### src/rtl/uart_rx_fifo.sv
`default_nettype none
// ============================================================================
// Module   : uart_rx_fifo
// Purpose  : Receive-side byte FIFO that captures one byte per rx_done pulse
//            and delivers bytes to a consumer with a one-cycle read latency.
// Revision : 1.0
// ============================================================================
module uart_rx_fifo #(
   parameter int DATA_W = 8,
   parameter int ADDR_W = 8
) (
   input  logic              sys_clk,
   input  logic              sys_rst,
   input  logic              rx_done,
   input  logic [DATA_W-1:0] rx_data,
   input  logic              rd_en,
   output logic [DATA_W-1:0] rd_data,
   output logic              rd_valid,
   output logic              full,
   output logic              empty,
   output logic [ADDR_W:0]   count,
   output logic              overflow,
   input  logic              ovf_clr
);

   localparam int              c_DEPTH    = 1 << ADDR_W;
   localparam logic [ADDR_W:0] c_FULL_CNT = {1'b1, {ADDR_W{1'b0}}};

   logic [DATA_W-1:0] r_mem [0:c_DEPTH-1];

   logic              r_rx_done_d;
   logic [ADDR_W-1:0] r_wr_ptr;
   logic [ADDR_W-1:0] r_rd_ptr;
   logic [ADDR_W:0]   r_count;
   logic              r_full;
   logic              r_empty;
   logic              r_overflow;
   logic [DATA_W-1:0] r_rd_data;
   logic              r_rd_valid;

   logic              w_wr;
   logic              w_rd_acc;
   logic              w_wr_acc;
   logic              w_drop;
   logic [ADDR_W:0]   w_count_nxt;

   // A full FIFO still accepts a write when a read frees a slot in the same cycle.
   assign w_wr     = rx_done & ~r_rx_done_d;
   assign w_rd_acc = rd_en & ~r_empty;
   assign w_wr_acc = w_wr & (~r_full | w_rd_acc);
   assign w_drop   = w_wr & r_full & ~w_rd_acc;

   always_comb begin
      w_count_nxt = r_count;
      if (w_wr_acc && !w_rd_acc) begin
         w_count_nxt = r_count + 1'b1;
      end else if (!w_wr_acc && w_rd_acc) begin
         w_count_nxt = r_count - 1'b1;
      end
   end

   always_ff @(posedge sys_clk) begin
      if (w_wr_acc) begin
         r_mem[r_wr_ptr] <= rx_data;
      end
   end

   // rx_done_d resets high so a level already present at release is not a new byte.
   always_ff @(posedge sys_clk or posedge sys_rst) begin
      if (sys_rst) begin
         r_rx_done_d <= 1'b1;
         r_wr_ptr    <= '0;
         r_rd_ptr    <= '0;
         r_count     <= '0;
         r_full      <= 1'b0;
         r_empty     <= 1'b1;
         r_overflow  <= 1'b0;
         r_rd_data   <= '0;
         r_rd_valid  <= 1'b0;
      end else begin
         r_rx_done_d <= rx_done;
         r_rd_valid  <= w_rd_acc;
         r_count     <= w_count_nxt;
         r_full      <= (w_count_nxt == c_FULL_CNT);
         r_empty     <= (w_count_nxt == '0);
         if (w_wr_acc) begin
            r_wr_ptr <= r_wr_ptr + 1'b1;
         end
         if (w_rd_acc) begin
            r_rd_ptr  <= r_rd_ptr + 1'b1;
            r_rd_data <= r_mem[r_rd_ptr];
         end
         if (w_drop) begin
            r_overflow <= 1'b1;
         end else if (ovf_clr) begin
            r_overflow <= 1'b0;
         end
      end
   end

   assign rd_data  = r_rd_data;
   assign rd_valid = r_rd_valid;
   assign full     = r_full;
   assign empty    = r_empty;
   assign count    = r_count;
   assign overflow = r_overflow;

endmodule
`default_nettype wire

### config.mk
export PLATFORM = asap7
export DESIGN_NAME = uart_rx_fifo
export DESIGN_NICKNAME = d
export VERILOG_FILES = /design/src/rtl/uart_rx_fifo.sv
export SDC_FILE = /design/constraint.sdc
export NUM_CORES = 2
export LEC_CHECK = 0
export BUFFER_PORTS_ARGS = -buffer_cell BUFx2_ASAP7_75t_R
export CAP_MARGIN = 20
export CORE_MARGIN = 1
export CORE_UTILIZATION = 30
export CORNER = BC
export CTS_CLUSTER_SIZE = 14
export DETAILED_ROUTE_END_ITERATION = 12
export GPL_TIMING_DRIVEN = 0
export MAX_ROUTING_LAYER = M5
export PLACE_DENSITY_LB_ADDON = 0.08
export REMOVE_ABC_BUFFERS = 1
export SKIP_LAST_GASP = 1
export SYNTH_ARGS = -nofsm -noshare
export SYNTH_HDL_FRONTEND = slang
export SYNTH_SLANG_ARGS = --single-unit
### constraint.sdc
# times in ps, capacitances in fF
create_clock -name sys_clk -period 330 [get_ports sys_clk]
set_input_delay 66 -clock sys_clk [delete_from_list [all_inputs] [get_ports sys_clk]]
set_output_delay 66 -clock sys_clk [all_outputs]
set_load 2 [all_outputs]
==> results.json <==
{
  "nets": 11100,
  "die_h_um": 70.5,
  "worstPathArrival_ps": 526,
  "power.share.switching": 0.332,
  "multi_input_area_sq_um": 678,
  "place_congestion": 0.587,
  "die_x_um": 70.5,
  "cts_tree": "done",
  "wl_per_cell_um": 3.92,
  "finalWorstSetupSlack_ps": -102,
  "use_m3": 0.218,
  "cp-end-kind": "flip-flop",
  "drive_above_1_share": 0.196,
  "syn_area_per_cell_sq_um": 0.124,
  "drt_iter0_markers": 2024,
  "numCtsBuffers": 170,
  "route.vias.total": 101000,
  "core_area_sq_mm": 0.00468,
  "start_kind": "flip-flop",
  "crit_type": "reg2reg",
  "ir_worst_vdd_mv": 9.05,
  "tightest_slew_ps": 299,
  "clk_latency_ps": 104,
  "path_cells": "BUFx12 -> BUFx12f -> BUFx12f -> BUFx12f -> CKINVDCx16 -> AND2x6 -> BUFx3 -> BUFx16f -> OA211x2 -> OR4x1 -> AO221x2 -> OA221x2 -> OR3x1 -> OA211x2",
  "cts_buffer_depth": 4,
  "drv_slew": 0,
  "start_util": 0.301,
  "path_max_fanout": 14,
  "critPathMaxStageDelay_ps": 52,
  "root_buffer": "BUFx16f",
  "mappedNetlistArea_sq_mm": 0.00141,
  "fp-row-count": 253,
  "fmaxAchievable_mhz": 2320,
  "comb_power_share": 0.433,
  "design.die.area_sq_mm": 0.00497,
  "clk_pin_slew_ps": 12,
  "drc": 0,
  "ys_ff_latch": 2086,
  "grt-ovfl-total": 0,
  "leakagePower_nw": 1020,
  "first_pass_iters": 6,
  "design_area_sq_mm": 0.00153,
  "grt-busiest-layer": "M2",
  "status": "finished with violations",
  "io_pins": 34,
  "yosysSeqAreaShare": 0.434,
  "path_buf_inv": 7,
  "synth.distinct_cells": 38,
  "wirelength_um": 46300,
  "nFillCells": 20700,
  "yosys_warnings": 1,
  "first_global_vias": 83100,
  "final-hold-violation-count": 0,
  "m2_usage": 0.269,
  "critPathSlowestCell": "OA211x2",
  "use_m4": 0.0158,
  "max_cap_violations": 0,
  "violations": "setup timing",
  "synth_cells": 11300,
  "rsz0062_at_grt": "true",
  "routed_via_density": 8.52,
  "cp_top_family": "compound AO/OA/AOI/OAI gates",
  "clkSinkCount": 2086,
  "htreeDepth": 4,
  "period_share": 1.31,
  "final_core_util": 0.328,
  "area_delta_synth_final_pct": 8.81,
  "p_clk_frac": 0.233,
  "powerDensity_mw_per_mm2": 30100,
  "dpl.hpwl_um": 26600,
  "hold_class": "in2reg",
  "finalPower_w": 0.0462,
  "async_flop_share": 0.0182,
  "track_usage": 0.138,
  "cpMostUsedCell": "BUFx12f",
  "n_antenna_cell": 0,
  "grt_max_degree": 85,
  "seqCellArea_sq_um": 612,
  "drtAntennaViolNets": 0,
  "p_sw_w": 0.0153,
  "postPlaceCellArea_sq_mm": 0.00141,
  "numPortBuffers": 33,
  "period_minus_slack_ps": 432,
  "p_seq_frac": 0.334,
  "finalSetupViolations": 23,
  "finClkSkew_ps": 9.99,
  "p_int_w": 0.0308,
  "synth_top_flop_cell": "DFFHQNx1",
  "final_common_cell": "AO21x1",
  "grt_pass1_wl_um": 61700,
  "layout_common_cells": "AO21x1, DFFHQNx1, NOR2x1",
  "required_ps": 424,
  "max_slew_margin": 0.0654
}
-- worst reg2reg max path, delay by kind of cell, from the launching register on --
kind                   cells  stage delay (ps)
AND/OR/NAND/NOR            3               77
buffers and inverters      7              124
AO/OA/AOI/OAI              4              179
flip-flops                 1               45
-- through the flow --
step	hold slack, ps	setup slack, ps	instances	TNS [ps]
2_1_floorplan	36.9	-9335	10300	-109549
3_3_place_gp	37.9	-16229	11100	-627480
3_5_place_dp	38.9	-265	11300	-122520
4_1_cts	2.84	-84.4	11800	-645
5_1_grt	21.8	-108	11800	-808
6_report	34.7	-102	11800	-808
-- worst paths after layout --
check | from | endpoint | slack [ps] | cells past startpoint
hold / removal | rx_data[7] | r_mem[241][7]$_DFFE_PP_ | 35 | 5
setup reg to reg | r_rd_ptr[2]$_DFFE_PP0P_ | rd_data[4]$_DFFE_PP0P_ | -102 | 14
min in group asynchronous | sys_rst | rd_data[0]$_DFFE_PP0P_ | 39 | 5
hold reg to reg | r_mem[151][1]$_DFFE_PP_ | r_mem[151][1]$_DFFE_PP_ | 45 | 2
setup / recovery | r_rd_ptr[2]$_DFFE_PP0P_ | rd_data[4]$_DFFE_PP0P_ | -102 | 14
max in group asynchronous | sys_rst | r_rx_done_d$_DFF_PP1_ | 251 | 5
-- synth_stat cells, types with 4 or more instances --
cell type,count,area share
OR3x1,177,0.011
OA33x2,28,0.0029
INVx1,942,0.029
DFFASRHQNx1,38,0.010
OR4x1,109,0.0079
OR5x1,38,0.0031
NOR2x1,1969,0.12
AO221x1,31,0.0032
OA211x2,923,0.076
DFFHQNx1,2048,0.42
BUFx2,1024,0.053
BUFx4f,6,0.00050
AO32x1,11,0.00091
OA22x2,4,0.00041
NAND2x1,1156,0.072
OAI21x1,18,0.0015
OR2x2,16,0.00099
OA221x2,4,0.00066
AO21x1,2119,0.13
AO22x1,5,0.00047
AND3x1,285,0.018
AND4x1,11,0.00080
XNOR2x2,22,0.0025
BUFx3,58,0.0036
AO33x2,56,0.0058
OA21x2,67,0.0049
BUFx6f,7,0.00072
AND2x2,160,0.0099
-- layer usage --
metal	wire (um)	vias to the layer above
M1	-	36800
M2	20700	59000
M3	22300	4478
M4	2720	424
M5	622	0
M6	0	0
M7	0	-
-- state kept, by name, indices dropped and copies added, names as in the netlist --
| register | flops |
|---|---|
| overflow | 1 |
| rd_valid | 1 |
| rd_data | 8 |
| count | 9 |
| r_mem | 2048 |
| empty | 1 |
| r_rd_ptr | 8 |
| full | 1 |
| r_rx_done_d | 1 |
| r_wr_ptr | 8 |
-- area by class of cell --
| class | count | share of cell area |
|---|---|---|
| Tie cell | 38 | 0.00108 |
| Clock buffer | 186 | 0.0494 |
| Inverter | 945 | 0.0274 |
| Clock inverter | 5 | 0.000933 |
| Timing Repair inverter | 1 | 0.0000761 |
| Sequential cell | 2086 | 0.399 |
| Multi-Input combinational cell | 7228 | 0.443 |
| Timing Repair Buffer | 571 | 0.0647 |
| Tap cell | 761 | 0.0145 |
-- kinds of logic (layout without fill, tap and decap cells) --
group | Yosys count | after routing | synth area share
flops | 2086 | 2086 | 0.434
compound gates | 3274 | 3274 | 0.230
xor+xnor | 23 | 23 | 0.00262
simple gates | 3923 | 3931 | 0.246
other cells | 1 | 38 | 0.0000311
buf+inv | 2040 | 1708 | 0.0872
-- timing repair --
action / 4_1_cts / 5_1_grt
gates resized for setup: 176 / 58
setup buffers: 150 / 68
cloned: 57 / 9
pin swaps: 95 / 72
hold buffers: 46 / 0
endpoints found under the hold margin: 235 / 0
setup endpoints to repair: 1823 / 445
-- power by group through the flow --
stage	logic, W	clock network, W	registers (W)
after floorplan	0.00892	0	0.0159
after global placement	0.00979	0	0.0160
after detailed placement	0.0178	0	0.0158
after CTS	0.0197	0.0109	0.0154
after global routing	0.0207	0.0112	0.0155
final	0.0200	0.0107	0.0154
(Power assumes the default switching activity.)
